$ cat src/rtl/exec_ctrl.sv
// exec_ctrl
// Execution controller for the multicycle RISC-V core. Generates the CPU clock
// (ClockDIV = CLOCK/2 while active, held low while stopped) and decides, at
// every CLOCK edge where ClockDIV is low, whether the core gets another period.
// Supports free run, single-instruction step, external halt and a PC
// breakpoint, and counts CPU cycles and fetched instructions.
//
// Ports
//   CLOCK      in   system clock (also the memory clock)
//   Reset      in   synchronous, active-high, shared with the CPU
//   Run        in   level: free-run request; rising edge resumes from halt
//   Step       in   rising edge: execute one instruction while halted
//   Halt       in   level: stop at next period boundary, highest priority
//   BrkEn      in   breakpoint enable
//   BrkAddr    in   breakpoint PC
//   PC         in   current CPU PC
//   Estado     in   current CPU FSM state
//   ClockDIV   out  CPU clock
//   Halted     out  high while in HALT
//   CtrlState  out  00 HALT, 01 RUN, 10 STEP
//   CycleCount out  ClockDIV rising edges since reset
//   InstrCount out  instruction fetches started since reset
module exec_ctrl #(
  parameter logic [3:0] FETCH_STATE = 4'd0
) (
  input  logic        CLOCK,
  input  logic        Reset,
  input  logic        Run,
  input  logic        Step,
  input  logic        Halt,
  input  logic        BrkEn,
  input  logic [31:0] BrkAddr,
  input  logic [31:0] PC,
  input  logic [3:0]  Estado,
  output logic        ClockDIV,
  output logic        Halted,
  output logic [1:0]  CtrlState,
  output logic [31:0] CycleCount,
  output logic [31:0] InstrCount
);

  typedef enum logic [1:0] {
    S_HALT = 2'b00,
    S_RUN  = 2'b01,
    S_STEP = 2'b10
  } state_e;

  state_e      state_q, state_d;
  logic        clkdiv_q, clkdiv_d;
  logic        skip_q, skip_d;
  logic        stepped_q, stepped_d;
  logic        run_q, step_q;
  logic [31:0] cyc_q, cyc_d;
  logic [31:0] ins_q, ins_d;

  logic run_e, step_e, fb, brk_hit, start;

  assign run_e   = Run & ~run_q;
  assign step_e  = Step & ~step_q;
  assign fb      = (Estado == FETCH_STATE);
  // skip lets a resume from a breakpoint execute the breakpointed instruction
  assign brk_hit = BrkEn & fb & (PC == BrkAddr) & ~skip_q;

  always_comb begin
    state_d   = state_q;
    skip_d    = skip_q;
    stepped_d = stepped_q;
    start     = 1'b0;
    // A high phase always completes; decisions are only taken while low.
    if (!clkdiv_q) begin
      unique case (state_q)
        S_HALT: begin
          if (Halt) begin
            state_d = S_HALT;
          end else if (step_e) begin
            state_d   = S_STEP;
            start     = 1'b1;
            stepped_d = 1'b0;
          end else if (run_e) begin
            state_d = S_RUN;
            start   = 1'b1;
            skip_d  = 1'b1;
          end
        end
        S_RUN: begin
          if (Halt || !Run) begin
            state_d = S_HALT;
          end else if (brk_hit) begin
            state_d = S_HALT;
          end else begin
            start  = 1'b1;
            skip_d = 1'b0;
          end
        end
        S_STEP: begin
          if (Halt) begin
            state_d = S_HALT;
          end else if (fb && stepped_q) begin
            state_d = S_HALT;
          end else begin
            start     = 1'b1;
            stepped_d = 1'b1;
          end
        end
        default: state_d = S_HALT;
      endcase
    end
    clkdiv_d = start;
    cyc_d    = cyc_q + {31'd0, start};
    ins_d    = ins_q + {31'd0, start & fb};
  end

  always_ff @(posedge CLOCK) begin
    if (Reset) begin
      state_q   <= S_HALT;
      clkdiv_q  <= 1'b0;
      skip_q    <= 1'b0;
      stepped_q <= 1'b0;
      run_q     <= 1'b0;
      step_q    <= 1'b0;
      cyc_q     <= 32'd0;
      ins_q     <= 32'd0;
    end else begin
      state_q   <= state_d;
      clkdiv_q  <= clkdiv_d;
      skip_q    <= skip_d;
      stepped_q <= stepped_d;
      run_q     <= Run;
      step_q    <= Step;
      cyc_q     <= cyc_d;
      ins_q     <= ins_d;
    end
  end

  assign ClockDIV   = clkdiv_q;
  assign Halted     = (state_q == S_HALT);
  assign CtrlState  = state_q;
  assign CycleCount = cyc_q;
  assign InstrCount = ins_q;

endmodule

$ cat config.mk
export PLATFORM = ihp-sg13g2
export DESIGN_NAME = exec_ctrl
export DESIGN_NICKNAME = d
export VERILOG_FILES = /design/src/rtl/exec_ctrl.sv
export SDC_FILE = /design/constraint.sdc
export NUM_CORES = 1
export LEC_CHECK = 0
export ABC_AREA = 1
export BUFFER_PORTS_ARGS = -buffer_cell sg13g2_buf_2
export CORE_MARGIN = 30
export CORE_UTILIZATION = 32
export CTS_BUF_LIST = sg13g2_buf_16
export DETAILED_ROUTE_END_ITERATION = 10
export SLEW_MARGIN = 30
export SYNTH_ARGS = -nofsm -noshare
export SYNTH_HDL_FRONTEND = slang
export SYNTH_SLANG_ARGS = --single-unit
$ cat constraint.sdc
create_clock -name CLOCK -period 6 [get_ports CLOCK]
set_input_delay 0.6 -clock CLOCK [delete_from_list [all_inputs] [get_ports CLOCK]]
set_output_delay 0.6 -clock CLOCK [all_outputs]
set_load 0.05 [all_outputs]
$ cat ihp-sg13g2_excerpts/config.mk
# From ihp-sg13g2/config.mk (excerpt)
# A value set with ?= is a default, which the design's own settings replace.
export DONT_USE_CELLS += \
sg13g2_lgcp_1 \
sg13g2_sighold \
sg13g2_slgcp_1 \
sg13g2_dfrbp_2
export IO_PLACER_V ?= Metal2
export IO_PLACER_H ?= Metal3
export MIN_ROUTING_LAYER    ?= Metal2
export MAX_ROUTING_LAYER    ?= Metal5
$ cat ihp-sg13g2_excerpts/tech.lef
# From ihp-sg13g2/lef/sg13g2_tech.lef (excerpt)
LAYER Metal1
  TYPE ROUTING ;
  DIRECTION HORIZONTAL ;
  PITCH 0.42 ;
  WIDTH 0.16 ;
END Metal1
LAYER Metal2
  TYPE ROUTING ;
  DIRECTION VERTICAL ;
  PITCH 0.48 ;
  WIDTH 0.20 ;
END Metal2
LAYER Metal3
  TYPE ROUTING ;
  DIRECTION HORIZONTAL ;
  PITCH 0.42 ;
  WIDTH 0.20 ;
END Metal3
LAYER Metal4
  TYPE ROUTING ;
  DIRECTION VERTICAL ;
  PITCH 0.48 ;
  WIDTH 0.20 ;
END Metal4
LAYER Metal5
  TYPE ROUTING ;
  DIRECTION HORIZONTAL ;
  PITCH 0.42 ;
  WIDTH 0.20 ;
END Metal5
# From ihp-sg13g2/lef/sg13g2_stdcell.lef (excerpt)
SITE CoreSite
  CLASS CORE ;
  SIZE 0.48 BY 3.78 ;
END CoreSite
$ cat ihp-sg13g2_excerpts/setRC.tcl
# From ihp-sg13g2/setRC.tcl (excerpt)
# Resistance in kohm and capacitance in pF, per um of wire. Final timing uses extracted values instead.
set_layer_rc -layer Metal2 -resistance 2.53519E-03 -capacitance 1.69121E-04
set_layer_rc -layer Metal3 -resistance 1.54329E-03 -capacitance 1.82832E-04
set_layer_rc -layer Metal4 -resistance 6.31424E-04 -capacitance 1.66454E-04
set_layer_rc -layer Metal5 -resistance 6.84051E-04 -capacitance 8.57431E-05
set_wire_rc -signal -resistance 2.07259E-03 -capacitance 1.73072E-04
set_wire_rc -clock -resistance 2.48603E-03 -capacitance 1.44812E-04
$ cat ihp-sg13g2_excerpts/cells.lib
/* Excerpt of the cell library that the flow read, with its values unchanged. It holds, for a
   selection of cell families, the type with the most instances after synthesis of the first run. It
   also covers part of the worst setup path after layout of the first run. Some of that path's arcs
   have their delay table, with only the index points near the path's slews and loads. Everything
   else is left out. */
/* ihp-sg13g2/lib/sg13g2_stdcell_typ_1p20V_25C.lib */
library (sg13g2_stdcell_typ_1p20V_25C) {
  delay_model : table_lookup;
  capacitive_load_unit (1,pf);
  leakage_power_unit : "1pW";
  time_unit : "1ns";
  voltage_unit : "1V";
  nom_temperature : 25;
  nom_voltage : 1.2;
  operating_conditions (sg13g2_stdcell_typ_1p20V_25C) {
    process : 1;
    temperature : 25;
    voltage : 1.2;
  }
  lu_table_template (TIMING_DELAY_7x7ds1) {
    variable_1 : input_net_transition;
    variable_2 : total_output_net_capacitance;
  }
  cell (sg13g2_and2_1) {
    area : 9.072;
    pin (X) {
      direction : "output";
      function : "(A*B)";
      timing () {
        related_pin : "A";
        timing_sense : positive_unate;
        timing_type : combinational;
        cell_rise (TIMING_DELAY_7x7ds1) {
          index_1 ("0.174, 0.3294");
          index_2 ("0.001, 0.0234");
          values ( \
            "0.119611, 0.190195", \
            "0.149466, 0.222967" \
          );
        }
      }
    }
    pin (A) {
      direction : "input";
      capacitance : 0.00254256;
    }
    pin (B) {
      direction : "input";
      capacitance : 0.00253612;
    }
  }
  cell (sg13g2_buf_2) {
    area : 9.072;
    pin (X) {
      direction : "output";
      function : "A";
      timing () {
        related_pin : "A";
        timing_sense : positive_unate;
        timing_type : combinational;
        cell_rise (TIMING_DELAY_7x7ds1) {
          index_1 ("0.0186, 0.0966, 0.174");
          index_2 ("0.001, 0.0468");
          values ( \
            "0.0560683, 0.126202", \
            "0.0935084, 0.164723", \
            "0.117733, 0.190429" \
          );
        }
      }
    }
    pin (A) {
      direction : "input";
      capacitance : 0.00261926;
    }
  }
  cell (sg13g2_dfrbpq_1) {
    area : 48.9888;
    cell_leakage_power : 510.516;
    pin (Q) {
      direction : "output";
      function : "IQ";
    }
    pin (CLK) {
      direction : "input";
      capacitance : 0.00276968;
    }
    pin (D) {
      direction : "input";
      capacitance : 0.00141962;
    }
    pin (RESET_B) {
      direction : "input";
      capacitance : 0.00508666;
    }
    ff (IQ,IQN) {
      clear : "RESET_B'";
      clocked_on : "CLK";
      next_state : "D";
    }
  }
  cell (sg13g2_inv_1) {
    area : 5.4432;
    cell_leakage_power : 63.0032;
    pin (Y) {
      direction : "output";
      function : "!(A)";
    }
    pin (A) {
      direction : "input";
      capacitance : 0.00286745;
    }
  }
  cell (sg13g2_nand2_1) {
    area : 7.2576;
    cell_leakage_power : 81.2456;
    pin (Y) {
      direction : "output";
      function : "!(A*B)";
    }
    pin (A) {
      direction : "input";
      capacitance : 0.00288593;
    }
    pin (B) {
      direction : "input";
      capacitance : 0.00297812;
    }
  }
  cell (sg13g2_nand3_1) {
    area : 9.072;
    pin (Y) {
      direction : "output";
      function : "!(A*B*C)";
      timing () {
        related_pin : "A";
        timing_sense : negative_unate;
        timing_type : combinational;
        cell_rise (TIMING_DELAY_7x7ds1) {
          index_1 ("0.0186, 0.0966");
          index_2 ("0.001, 0.0234");
          values ( \
            "0.0256186, 0.0893872", \
            "0.0492942, 0.132368" \
          );
        }
      }
    }
    pin (A) {
      direction : "input";
      capacitance : 0.00287977;
    }
    pin (B) {
      direction : "input";
      capacitance : 0.00300949;
    }
    pin (C) {
      direction : "input";
      capacitance : 0.00297917;
    }
  }
  cell (sg13g2_nor2_1) {
    area : 7.2576;
    cell_leakage_power : 82.9235;
    pin (Y) {
      direction : "output";
      function : "!(A+B)";
    }
    pin (A) {
      direction : "input";
      capacitance : 0.00304068;
    }
    pin (B) {
      direction : "input";
      capacitance : 0.00291906;
    }
  }
  cell (sg13g2_nor3_2) {
    area : 16.3296;
    pin (Y) {
      direction : "output";
      function : "!(A+B+C)";
      timing () {
        related_pin : "C";
        timing_sense : negative_unate;
        timing_type : combinational;
        cell_rise (TIMING_DELAY_7x7ds1) {
          index_1 ("0.0966, 0.174, 0.3294");
          index_2 ("0.001, 0.0468");
          values ( \
            "0.0695274, 0.282839", \
            "0.0837911, 0.313448", \
            "0.103388, 0.372808" \
          );
        }
      }
    }
    pin (A) {
      direction : "input";
      capacitance : 0.00575969;
    }
    pin (B) {
      direction : "input";
      capacitance : 0.0057518;
    }
    pin (C) {
      direction : "input";
      capacitance : 0.00557185;
    }
  }
  cell (sg13g2_xnor2_1) {
    area : 14.5152;
    cell_leakage_power : 194.767;
    pin (Y) {
      direction : "output";
      function : "!(A^B)";
    }
    pin (A) {
      direction : "input";
      capacitance : 0.00562179;
    }
    pin (B) {
      direction : "input";
      capacitance : 0.00508831;
    }
  }
}
Cells and area after synthesis of the first run, for the excerpt's cell types
- cells by type (library cell ; number ; total area (um^2)):
    nor2_1 ; 106 ; 769.3
    dfrbpq_1 ; 71 ; 3478.2
    inv_1 ; 70 ; 381.0
    nand2_1 ; 54 ; 391.9
    nand3_1 ; 16 ; 145.2
    xnor2_1 ; 14 ; 203.2
    nor3_2 ; 9 ; 147.0
    and2_1 ; 3 ; 27.2
    types not in the excerpt (19) ; 149 ; 1431.5
    total ; 492 ; 6974.5

Cell delays on the worst setup path of the routed design of the first run
With extracted wires. A load is pins plus wire; the timer also models wire resistance, so a delay can differ from the table's value at that load.
- path type: input to register
- input arrival: 0.6000 ns
- arcs (library cell ; arc ; transitions ; wire delay to the input (ns) ; input slew (ns) ; load (pF) ; cell delay (ns) ; output arrival (ns)):
    buf_2 ; A->X ; rise->rise ; 0.0000 ; 0.0001 ; 0.0097 ; 0.0605 ; 0.6605
    nor2b_1 ; B_N->Y ; rise->rise ; 0.0001 ; 0.0300 ; 0.0050 ; 0.1002 ; 0.7608
    nor2_1 ; B->Y ; rise->fall ; 0.0000 ; 0.0598 ; 0.0046 ; 0.0436 ; 0.8044
    nor2b_1 ; B_N->Y ; fall->fall ; 0.0000 ; 0.0302 ; 0.0033 ; 0.0696 ; 0.8740
    nand2_1 ; A->Y ; fall->rise ; 0.0000 ; 0.0247 ; 0.0040 ; 0.0331 ; 0.9072
    nor2_1 ; A->Y ; rise->fall ; 0.0000 ; 0.0305 ; 0.0036 ; 0.0354 ; 0.9426
    nand3_1 ; A->Y ; fall->rise ; 0.0000 ; 0.0239 ; 0.0086 ; 0.0494 ; 0.9920
    nand3_1 ; A->Y ; rise->fall ; 0.0001 ; 0.0539 ; 0.0077 ; 0.0975 ; 1.0896
    nand3_1 ; A->Y ; fall->rise ; 0.0001 ; 0.0900 ; 0.0115 ; 0.0855 ; 1.1752
    nand4_1 ; A->Y ; rise->fall ; 0.0001 ; 0.0712 ; 0.0144 ; 0.1843 ; 1.3596
    nor3_2 ; C->Y ; fall->rise ; 0.0002 ; 0.1885 ; 0.0187 ; 0.1755 ; 1.5354
    nand4_1 ; A->Y ; rise->fall ; 0.0002 ; 0.1650 ; 0.0206 ; 0.2740 ; 1.8096
    nor3_2 ; C->Y ; fall->rise ; 0.0004 ; 0.2637 ; 0.0210 ; 0.2055 ; 2.0154
    nand4_1 ; A->Y ; rise->fall ; 0.0003 ; 0.1897 ; 0.0165 ; 0.2453 ; 2.2610
    nor3_2 ; C->Y ; fall->rise ; 0.0002 ; 0.2251 ; 0.0176 ; 0.1784 ; 2.4396
    nand4_1 ; A->Y ; rise->fall ; 0.0002 ; 0.1644 ; 0.0150 ; 0.2236 ; 2.6634
    nor3_2 ; C->Y ; fall->rise ; 0.0002 ; 0.2058 ; 0.0180 ; 0.1759 ; 2.8395
    nand3_1 ; A->Y ; rise->fall ; 0.0002 ; 0.1636 ; 0.0134 ; 0.1741 ; 3.0138
    nor3_2 ; C->Y ; fall->rise ; 0.0001 ; 0.1481 ; 0.0240 ; 0.1915 ; 3.2054
    and2_1 ; A->X ; rise->rise ; 0.0003 ; 0.1907 ; 0.0079 ; 0.1448 ; 3.3504
    nor2_1 ; B->Y ; rise->fall ; 0.0000 ; 0.0489 ; 0.0060 ; 0.0439 ; 3.3944
    nor2_2 ; B->Y ; fall->rise ; 0.0000 ; 0.0368 ; 0.0030 ; 0.0422 ; 3.4366
- arrival time: 3.4366 ns
- required time: 6.0913 ns
- path slack: 2.6547 ns

==> results summary, run 1 <==
The flow ran to the end, but the final reports show violations. The final reports fail on fanout limit. The initial utilization of the core area, before any placement, comes to 32.95%. The worst register-to-register path ends at CycleCount[30]. The vias per cell came out at 4.962. The initial antenna violation count came out at 0.

The number of endpoints with negative hold slack in the final report is 0. The sum of negative setup slack came out at 0 ps. The number of endpoints failing setup at the final stage is 0. The area after detailed placement came out at 8784 um2. STA classifies the critical path endpoint as a register. The share of synthesized area occupied by flip-flops and latches is 49.87%. The count of synthesis-stage warnings from yosys came out at 1.

The worst register-to-register path begins at CtrlState[1]. The layout overhead on the synthesized area came out at 37.70%. The count of input and output buffers is 141. The final instance area is 9604 um2. Routability-driven placement finished with a final weighted congestion of 0.6350. Yosys attributes the largest share of cell area to dfrbpq_1 50%, nor2_1 11%, nor3_1 7.7%.

Synthesis produced a netlist whose cell count is 492. In this run, synthesis produced a sequential element count of 71. In the layout the commonest cells are 141 x buf_2, 106 x nor2_1, 79 x inv_1.

The final standard cell utilization of the core is 45.37%. The die width is 207.6 um. The instance count after placement with tap cells included is 706. The critical-path maximum fanout came out at 5. The sum of overflow across all layers after global routing came out at 0. The number of buffers inserted during clock tree synthesis came out at 17. The clock latency reported for the late side of the worst-skew pair came out at 210 ps. Pin placement for this block handled 142 I/O pins. The area enclosed by the die boundary came out at 43110 um2. For this design the ratio of total power to cell area is 136.0 nW/um2. Setup repair after global routing left no endpoint under its margin. The post-layout total power came out at 0.001306 W. The level count of the clock H-tree came out at 4. The per-cell routed wire length is 22.82 um. The leakage component of the power came out at 768.7 nW. The arrival time of the worst setup path is 3440 ps. The worst-case register-to-register setup slack came out at 2960 ps. Buffers inserted to repair hold after CTS numbered 0. Before antenna repair, the detailed router went through 4 iterations. The area of the core is 21170 um2. The wire-length estimate of the detail-placed layout is 14.39 mm. The number of buffers inserted by post-CTS setup repair is 0. The worst hold path belongs to the class reg -> reg. The via count of the first global-routing pass is 3768.

The max-fanout violation count came to 1. The worst hold path begins at stepped_q. The worst setup path is of the in -> reg kind. The number of nets still failing antenna checks after routing is 0.

The relative max-transition margin is 87.65%. The worst hold path terminates at stepped_q. Across the run, the number of max-cap violations was 0.

0 antenna diodes ended up in the layout. The finished layout holds 732 standard cells, fillers aside. The pin count of the biggest net entering global routing came out at 17.

The detailed-route via count came out at 3632. The required time at the endpoint of the critical path is 6090 ps. The tree is rooted in a buf_16. The final count of pins violating max slew came out at 0. The share of the synthesized area in the top cell type is 49.87%.

The area of the mapped netlist is 6975 um2. The highest metal layer carrying signal wires in the routed design is Metal4. The first global-routing pass estimated 24.72 mm of wire. The clock arrives with 4.886 ps of skew.

The post-route clock period utilization is 55.75%. The clock edge transition at the registers on the reported setup and hold paths is 20 ps. The wire length reported by the detailed router is 16.70 mm. The die boundary height came out at 207.6 um. The detailed router put a total of 7.982 mm of wire on Metal2. The site row count is 38. The cell depth of the worst hold path came out at 2.

The post-CTS resize count is 0. The aggregate global-route resource usage came out at 5.130%. The transition time at the pin with the least slew margin came out at 309.7 ps. STA classifies the critical path startpoint as a primary input.

The peak supply drop is 1.531 mV. The Metal4 wire length is 135 um. The top achievable clock speed came out at 298.9 MHz.

The number of different library cells used by synthesis comes to 27. The net total in the final layout came out at 799. After detailed routing, the Metal3 layer carries 8.586 mm of wire. The cell taking the most area after synthesis is dfrbpq_1. The CTS sink count is 71. Leaving out fill and tap cells, the most frequent cell in the layout is buf_2.

The CTS tree is built. The number of cells traversed by the worst register-to-register path came out at 19. A synthesized cell averages 14.18 um2. The maximum root-to-sink buffer count came out at 2. The initial DRC count came out at 138. Of the cells placed in the final design, the portion with a size suffix greater than 1 is 25.55%. The number of remaining DRC errors is 0. The tap cell count is 0. The worst path in the final design needs a cycle of 3345 ps, including I/O delays and setup.
-- report_power, final --
group / total [W] / switching (W) / internal [W]
Sequential: 0.000653 / 0.00000321 / 0.000650
Combinational: 0.0000748 / 0.0000441 / 0.0000306
Clock: 0.000578 / 0.000165 / 0.000413
-- critical path, stage by stage --
cell and delay (ps):
buf_2 60, nor2b_1 100, nor2_1 40, nor2b_1 70, nand2_1 30, nor2_1 40, nand3_1 50, nand3_1 100
nand3_1 90, nand4_1 180, nor3_2 180, nand4_1 270, nor3_2 210, nand4_1 250, nor3_2 180, nand4_1 220
nor3_2 180, nand3_1 170, nor3_2 190, and2_1 140, nor2_1 40, nor2_2 40
-- final cells by class --
type / count / area [um2]
fillers: 1311 / 11560
clock inverters: 9 / 48.99
inverters: 77 / 431.8
clock buffers: 17 / 771.1
flip-flops and latches: 71 / 3478
multi-input cells: 336 / 3006
tie cells: 71 / 515.3
repair buffers: 151 / 1352
-- how the worst max path moves through the flow --
stage | start | slack (ps) | depth (start not counted) | to
floorplan | PC[17] | 3040 | 21 | CycleCount[30]
global placement | Estado[1] | 2500 | 24 | CycleCount[30]
detailed placement | PC[17] | 2420 | 22 | CycleCount[30]
CTS | PC[17] | 2640 | 22 | CycleCount[30]
global route | PC[26] | 2200 | 23 | CycleCount[30]
finish | PC[17] | 2650 | 22 | CycleCount[30]
-- metrics by stage --
| step | hold WS (ps) | setup WS (ps) |
|---|---|---|
| after global routing | 321.3 | 2200 |
| after floorplan | 270.2 | 3038 |
| after CTS | 299.3 | 2645 |
| after global placement | 288.0 | 2497 |
| final | 291.4 | 2655 |
| after detailed placement | 292.5 | 2424 |
-- cells in the mapped netlist --
cell type,n
nand3_1,16
o21ai_1,12
inv_1,70
a21o_1,1
nand2b_2,1
nand2_2,5
nor2b_1,12
nor2_1,106
nor2_2,3
nand4_1,8
nor4_1,1
inv_2,7
xnor2_1,14
dfrbpq_1,71
or3_1,1
buf_1,7
a22oi_1,1
nor3_1,59
a21oi_1,11
xor2_1,8
nand3b_1,1
nand2b_1,6
tiehi,1
nand2_1,54
nor2b_2,4
nor3_2,9
and2_1,3
-- metal layers --
metal / vias up / track usage, %
Metal5: - / 0
Metal4: 0 / 0
Metal3: 41 / 9.439
Metal2: 1581 / 11.22
Metal1: 2010 / -
-- state kept, by name, indices dropped and copies added (netlist names) --
signal      flops
CtrlState       2
step_q          1
InstrCount     32
run_q           1
CycleCount     32
ClockDIV        1
stepped_q       1
skip_q          1
-- cells by family (layout without fill, tap and decap cells) --
kind of cell | count (synthesis) | in the layout | share of synthesized area [%]
buffers and inverters | 84 | 254 | 6.920
XOR/XNOR | 22 | 22 | 4.579
AO/OA/AOI/OAI | 25 | 25 | 3.329
AND/OR/NAND/NOR | 289 | 289 | 35.20
other | 1 | 71 | 0.1041
flip-flops | 71 | 71 | 49.87
Note: power is estimated with default switching activity, not from simulation.
==> run 2: changes to the inputs <==
- ABC_AREA: 1 -> 0
- clock period: 6 -> 3 ns (I/O delays scaled with it)
==> run 2 against run 1 <==
Wire length grew 11%. Largest cell class is now multi-input combinational cells. Synthesized area increased by 21%. Cell area increased by 13%. Non-clock buffer count is 27 higher. Largest power group unchanged. Sequential share of layout area down 4.2 points. Critical path type unchanged. Sequential cell count stayed put. The run still ends with fanout limit unresolved.
==> results summary, run 2 <==
The run finished, with violations left. The checks that failed: fanout limit. The proportion of layout cells with a drive suffix above 1 is 23.77% (-1.8 points). The power density relative to cell area is 239.7 nW/um2 (+76%).

The number of distinct library cells after synthesis is 34 (+26%). The post-route clock period utilization came out at 64.34%. The capture point of the worst reg-to-reg path is CycleCount[26]. The worst hold path begins at Step. The clock edge transition at the registers on the reported setup and hold paths came out at 20 ps (about the same).

The wire length reported by the detailed router is 18.57 mm (+11%). Sorting the synthesized cells by area gives the leading types as dfrbpq_1 41%, mux2_1 9.0%, xnor2_1 5.5%. The number of register bits inferred by synthesis is 71 (unchanged). The first-pass iteration count of the detailed router was 4 (unchanged). The starting utilization of the core area was 32.85% (-0.10 points). The critical path's largest stage delay is 310 ps (+40 ps). The pin count of the biggest net entering global routing was 17 (unchanged).

The gate count after technology mapping is 526 (+6.9%). For this design, the slowest cell found on the critical path is a22oi_1. The die boundary height came out at 222.4 um (+7.1%). The initial DRC count is 160 (+16%). The final standard cell utilization of the core was 42.29% (-3.1 points). The critical path class is in -> reg. The cell taking the most area after synthesis is dfrbpq_1. The number of hold buffers added after cts came to 0 (unchanged). The die width came out at 222.4 um (+7.1%). The number of cells traversed by the worst register-to-register path came to 8 (-11). The Metal2 routed wirelength after detailed routing was 9.940 mm (+25%). The count of input and output buffers is 141 (unchanged). The category of cells accounting for the largest share of critical-path delay is simple AND/OR/NAND/NOR gates. The number of endpoints failing setup at the final stage came to 0 (unchanged). The leakage component of the power came out at 981.3 nW (+28%). The most frequent standard cell in the layout excluding fill and tap cells is buf_2. The transition time at the pin with the least slew margin came to 457.7 ps (+148.0 ps). The top achievable clock speed came out at 518.1 MHz.

The post-CTS resize count was 0 (unchanged). The worst reg2reg path startpoint is CycleCount[7]. The critical-path maximum fanout was 8 (+3). The area growth from synthesis to layout is 28.76%. The CTS sink count is 71 (unchanged). The critical path capture point type is a register. The arrival time of the worst setup path is 2030 ps (-1410 ps).

The minimum period implied by the final worst setup slack is 1930 ps. The detailed placement HPWL is 15.31 mm (+6.4%). The number of endpoints with negative hold slack in the final report is 0 (unchanged). The peak supply drop was 2.114 mV (+38%). The wire length of the first global-routing pass came out at 28.39 mm (+15%). The flip-flop cell with the highest count after synthesis is dfrbpq_1. The number of buffers inserted during clock tree synthesis came out at 17 (unchanged). The number of remaining DRC errors was 0 (unchanged).

The sum of overflow across all layers after global routing is 0 (unchanged). The final count of pins violating max slew came out at 0 (unchanged). The relative max-transition margin came out at 81.75% (-5.9 points). The kind of path behind the tightest hold check is in -> reg.

The aggregate global-route resource usage came out at 5.116% (-0.014 points). The instance count after placement with tap cells included is 744 (+5.4%). The area enclosed by the die boundary came out at 49440 um2 (+15%). The top-level I/O count is 142 (unchanged). The area of the mapped netlist is 8435 um2 (+21%).

In this run the clock root is driven by a buf_16. The required time at the endpoint of the critical path is 3100 ps (-2990 ps). The count of synthesis-stage warnings from yosys is 1 (unchanged).

Setup repair after global routing left no endpoint under its margin. The sum of negative setup slack is 0 ps (unchanged). In the layout the commonest cells are 145 x buf_2, 71 x dfrbpq_1, 71 x tiehi. The clock latency reported for the late side of the worst-skew pair is 220 ps (about the same). The net total in the final layout is 837 (+4.8%). The path with the worst hold slack has its endpoint at step_q. The maximum root-to-sink buffer count is 2 (unchanged). In the synthesized netlist, the cells that appear most often are 71 x dfrbpq_1, 62 x nor2_1, 42 x mux2_1, 41 x nor2b_1, 35 x inv_1. The buffering stage count on the worst path with inverters included came out at 3 (+2).

The final instance count without filler cells came out at 770 (+5.2%). The number of buffers inserted by post-CTS setup repair is 0 (unchanged). The via count of the first global-routing pass is 4237 (+12%). The share of synthesized area occupied by flip-flops and latches is 41.24% (-8.6 points). The per-cell routed wire length came to 24.11 um (+5.7%). Traced cell by cell, the critical path runs through buf_2 -> nor4_2 -> nand4_1 -> nor4_2 -> nand3_1 -> a22oi_1 -> buf_1 -> buf_1 -> nor4_1 -> mux2_1. The total length of routed Metal3 wires was 8.412 mm (-2.0%). The number of nets still failing antenna checks after routing is 0 (unchanged). The most used standard cell by instance count after synthesis is dfrbpq_1. The number of diodes is 0 (unchanged). The max-fanout violation count came out at 1 (unchanged).

The initial antenna violation count came out at 0 (unchanged). The area of the core came out at 25680 um2 (+21%). The per-instance average area after synthesis came out at 16.04 um2 (+13%). The worst clock skew is 8.915 ps (+4.029 ps). The share of the synthesized area in the top cell type came out at 41.24% (-8.6 points). The level count of the clock H-tree is 4 (unchanged). The site row count is 42 (+11%). The tap cell count came to 0 (unchanged). The cell depth of the worst hold path is 2 (unchanged). The global placer's final weighted congestion came out at 0.5778 (-9.0%). The worst-case register-to-register setup slack came out at 1130 ps (-1830 ps). The Metal4 wire length was 207 um (+53%). The vias per cell came out at 5.279 (+6.4%). TritonCTS built the clock tree. The type of origin of the critical path is a primary input. The detailed-route via count is 4065 (+12%). The number of violations of the max-capacitance limit came out at 0 (unchanged).
-- run 2: cell count changes in the layout (fill, tap and decap cells not counted), moves of 8 or more --
| cell | before | now |
|---|---|---|
| nor2_1 | 106 | 62 |
| mux2_1 | 0 | 42 |
| inv_1 | 79 | 44 |
| nor3_1 | 59 | 27 |
| nand2_1 | 54 | 24 |
| nor2b_1 | 12 | 41 |
| buf_1 | 10 | 33 |
| xnor2_1 | 14 | 32 |
| or3_1 | 1 | 18 |
| nand4_1 | 8 | 23 |
| a21oi_1 | 11 | 24 |
| o21ai_1 | 12 | 22 |
| xor2_1 | 8 | 0 |
-- run 2: report_power, final --
group,switching (W),internal (W)
clock network,0.000337,0.000825
logic,0.0000841,0.0000606
registers,0.00000425,0.00129
-- run 2: cells by family (layout without fill, tap and decap cells) --
group | Yosys count | count (layout) | share of synthesized area (%)
AO/OA/AOI/OAI | 51 | 51 | 5.699
XOR/XNOR | 32 | 32 | 5.507
buffers and inverters | 65 | 239 | 7.679
flip-flops | 71 | 71 | 41.24
multiplexers | 42 | 42 | 9.034
other | 1 | 71 | 0.08604
AND/OR/NAND/NOR | 264 | 264 | 30.76
-- run 2: worst register-to-register path: stages, from the launching register on --
cell and delay [ps]:
dfrbpq_1 230, and4_2 220, and4_2 210, and4_2 220
nand4_1 180, or2_1 200, buf_1 190, nor3_2 130
mux2_1 170
-- run 2: worst max path at each step --
stage | slack (ps) | start | endpoint | depth (start not counted)
2_1_floorplan | 1230 | CycleCount[7] | CycleCount[26] | 8
3_3_place_gp | 910 | Estado[0] | CycleCount[10] | 10
3_5_place_dp | 820 | Estado[0] | CycleCount[10] | 10
4_1_cts | 1060 | Estado[0] | CycleCount[10] | 10
5_1_grt | 910 | Estado[0] | CycleCount[11] | 10
6_report | 1070 | Estado[0] | CycleCount[10] | 10
-- run 2: layout make-up --
class / count / area (um2)
tie: 71 / 515.3
clock inverter: 9 / 48.99
multi-input combinational: 389 / 4302
timing repair buffer: 178 / 1555
sequential: 71 / 3478
fill: 1599 / 14820
inverter: 35 / 190.5
clock buffer: 17 / 771.1
-- run 2: layer usage --
layer | up-vias | share of wire (%) | track usage (%)
Metal5 | - | 0.038 | 0
Metal4 | 3 | 1.1 | 0.08882
Metal3 | 33 | 45 | 8.489
Metal2 | 1750 | 54 | 12.27
Metal1 | 2279 | - | -
-- run 2: through the flow --
stage	hold WS (ps)	total power [W]	worst slack (ps)	cell area (um2)
after floorplan	285.5	0.001402	1233	8943
after global placement	302.4	0.001448	911.4	10030
after detailed placement	307.9	0.001450	823.2	10040
after CTS	231.8	0.002629	1055	10860
after global routing	236.3	0.002679	905.4	10860
final	245.9	0.002604	1070	10860
==> run 3: changes to the inputs <==
- clock period: 3 -> 1.7 ns (I/O delays scaled with it)
==> run 3 against run 2 <==
The run still ends with fanout limit unresolved. Wire length rose by 3.3%. Sequential power rose by 76%. Via count rose by 1.5%. Register-to-register slack got worse by 1000 ps. Sequential cell count did not move. Sequential share of layout area fell by 0.70 points. Setup slack got worse by 990 ps. Utilization rose by 1.0 points. Die area did not move. Worst hold slack got worse by 130 ps. Total power rose by 78%. Global-route usage rose by 0.15 points.
==> results summary, run 3 (synthesized netlist as in run 2, its figures left out) <==
The flow ran to the end, but the final reports show violations. The final reports fail on fanout limit. The required time at the endpoint of the critical path is 1800 ps (-1300 ps). The arrival time of the worst setup path is 1710 ps (-320 ps).

The worst-case setup margin in the final layout came out at 83.47 ps (-986.4 ps). The wire length reported by the detailed router is 19.18 mm (+3.3%). The aggregate global-route resource usage is 5.269% (+0.15 points). The top-level I/O count is 142 (unchanged). The relative max-transition margin is 89.51% (+7.8 points).

Grouping stages by cell kind, the critical path spends the most delay in simple AND/OR/NAND/NOR gates. The layout overhead on the synthesized area is 31.92%. The net total in the final layout was 861 (+2.9%). Leaving out fill and tap cells, the most frequent cells in the layout are 148 x buf_2, 71 x tiehi, 67 x dfrbpq_1. Clock tree synthesis selected as its root buffer the cell buf_16. In this run the worst hold path is classified as in -> reg. The most used cell along the critical path is nand3_1. The maximum root-to-sink buffer count came to 2 (unchanged). The clock latency reported for the late side of the worst-skew pair is 210 ps (about the same). The slowest stage of the critical path is the nor4_1 cell.

The top achievable clock speed is 618.6 MHz. The critical path class is reg -> reg. The count of cell instances traversed by the critical path was 9 (-1).

The count of input and output buffers came out at 141 (unchanged). The critical path goes through nor2b_1 -> nand3_1 -> nor4_1 -> nand3_1 -> a22oi_1 -> buf_8 -> buf_1 -> nor3_2 -> mux2_1. The tap cell count is 0 (unchanged). The starting utilization of the core area came out at 32.85% (unchanged).

The first-pass iteration count of the detailed router came to 4 (unchanged). The clock edge transition at the registers on the reported setup and hold paths is 20 ps (about the same). The power density relative to cell area is 415.9 nW/um2 (+74%). The total length of routed Metal3 wires came out at 8.347 mm (-0.77%). The number of violations of the max-capacitance limit came out at 0 (unchanged). The capture point of the worst reg-to-reg path is CycleCount[31].

The area of the core is 25680 um2 (unchanged). The area enclosed by the die boundary is 49440 um2 (unchanged). The worst-case register-to-register setup slack is 80 ps (-1050 ps).

The peak supply drop came out at 5.970 mV (+180%). The final critical path takes up 95.09% of the cycle. The buffering stage count on the worst path with inverters included was 2 (-1).

The critical path ends at CycleCount[31]. The wire length of the first global-routing pass is 29.12 mm (+2.6%). The number of endpoints with negative hold slack in the final report came out at 0 (unchanged). The die boundary height came to 222.4 um (unchanged). The worst clock skew came out at 4.508 ps (-4.407 ps).

The most critical setup path has its startpoint at skip_q. The final count of pins violating max slew is 0 (unchanged). The critical path's largest stage delay is 280 ps (-30 ps). The number of diodes is 0 (unchanged). The number of cells traversed by the worst register-to-register path came out at 9 (+1).

The most frequent standard cell in the layout excluding fill and tap cells is buf_2. The site row count came out at 42 (unchanged). The number of endpoints failing setup at the final stage was 0 (unchanged).

The initial antenna violation count is 0 (unchanged). The level count of the clock H-tree is 4 (unchanged). The CTS sink count came to 71 (unchanged). The sum of overflow across all layers after global routing came out at 0 (unchanged). The worst reg2reg path startpoint is skip_q. The transition time at the pin with the least slew margin came out at 263.1 ps (-194.5 ps). The worst setup path is captured at a register. The sum of negative setup slack is 0 ps (unchanged). The global placer's final weighted congestion is 0.5639 (-2.4%).

The proportion of layout cells with a drive suffix above 1 came out at 24.25% (+0.48 points). The minimum period implied by the final worst setup slack came out at 1617 ps. The filler cell count came out at 1619 (+1.3%).

The max-fanout violation count came to 1 (unchanged). The per-cell routed wire length came out at 23.98 um (-0.56%). The worst slack at placement came out at -39.08 ps (-862.3 ps). The leakage component of the power came out at 960.8 nW (-2.1%). The worst setup path is launched from a register. The initial DRC count is 155 (-3.1%). The number of remaining DRC errors came to 0 (unchanged). The detailed placement HPWL came to 15.86 mm (+3.6%). The pin count of the biggest net entering global routing came out at 17 (unchanged). The number of buffers inserted during clock tree synthesis came out at 17 (unchanged). The die width is 222.4 um (unchanged).

The via count of the first global-routing pass came out at 4268 (+0.73%). The CTS tree is built. The Metal2 routed wirelength after detailed routing was 10.76 mm (+8.2%). The Metal4 wire length is 75 um (-64%). The vias per cell is 5.156 (-2.3%).

The critical-path maximum fanout is 7 (-1). The number of nets still failing antenna checks after routing came out at 0 (unchanged). The detailed-route via count came to 4125 (+1.5%). The post-layout total power came out at 0.004628 W (+78%).
run 3: cell count changes in the layout (fill, tap and decap cells not counted), sizes merged:
cell,before,now
buf,195,219
inv,44,50
run 3: worst min path at each step:
stage | startpoint | end | slack [ps] | cells after the start
after floorplan | Run | run_q | 260 | 1
after global placement | CycleCount[0] | CycleCount[0] | 310 | 2
after detailed placement | CycleCount[0] | CycleCount[0] | 320 | 2
after CTS | Step | step_q | 100 | 2
after global routing | Run | run_q | 100 | 2
final | Step | step_q | 120 | 2
run 3: per-layer routing:
layer	part of all wire (%)	global-route usage [%]	up-vias
Metal3	44	8.292	24
Metal4	0.39	0	0
Metal2	56	13.30	1757
Metal1	-	-	2344
Metal5	0	0	-
run 3: final cells by class:
class                   count  area [um2]  area share [%]
clock buffers              17       771.1           6.930
inverters                  35       190.5           1.712
clock inverters            15       81.65          0.7337
flip-flops and latches     71        3485           31.32
repair buffers            202        1782           16.01
tie cells                  71       515.3           4.631
multi-input cells         389        4302           38.66
run 3: worst register-to-register path, stage delays in order (launching register included):
cell and delay (ps):
dfrbpq_1 180, nor2b_1 90, nand3_1 110, nor4_1 280, nand3_1 180, a22oi_1 160
buf_8 120, buf_1 160, nor3_2 80, mux2_1 140
run 3: where the power goes:
part           switching (W)  total (W)  internal [W]
Sequential        0.00000693    0.00229       0.00228
Clock               0.000609    0.00208       0.00147
Combinational       0.000151   0.000265      0.000113
run 3: stage by stage:
stage	std cells	utilization (%)	hold WS, ps	area (um2)
after floorplan	596	-	260.1	8950
after global placement	765	39.90	306.8	10250
after detailed placement	765	39.90	316.3	10250
after CTS	797	43.22	97.22	11100
after global routing	800	43.33	101.3	11130
final	800	43.33	118.3	11130
run 3: repair_timing:
action	in CTS	in global routing
endpoints found under the setup margin	0	18
setup buffers	0	3
resized for setup	0	2
hold buffers	0	0
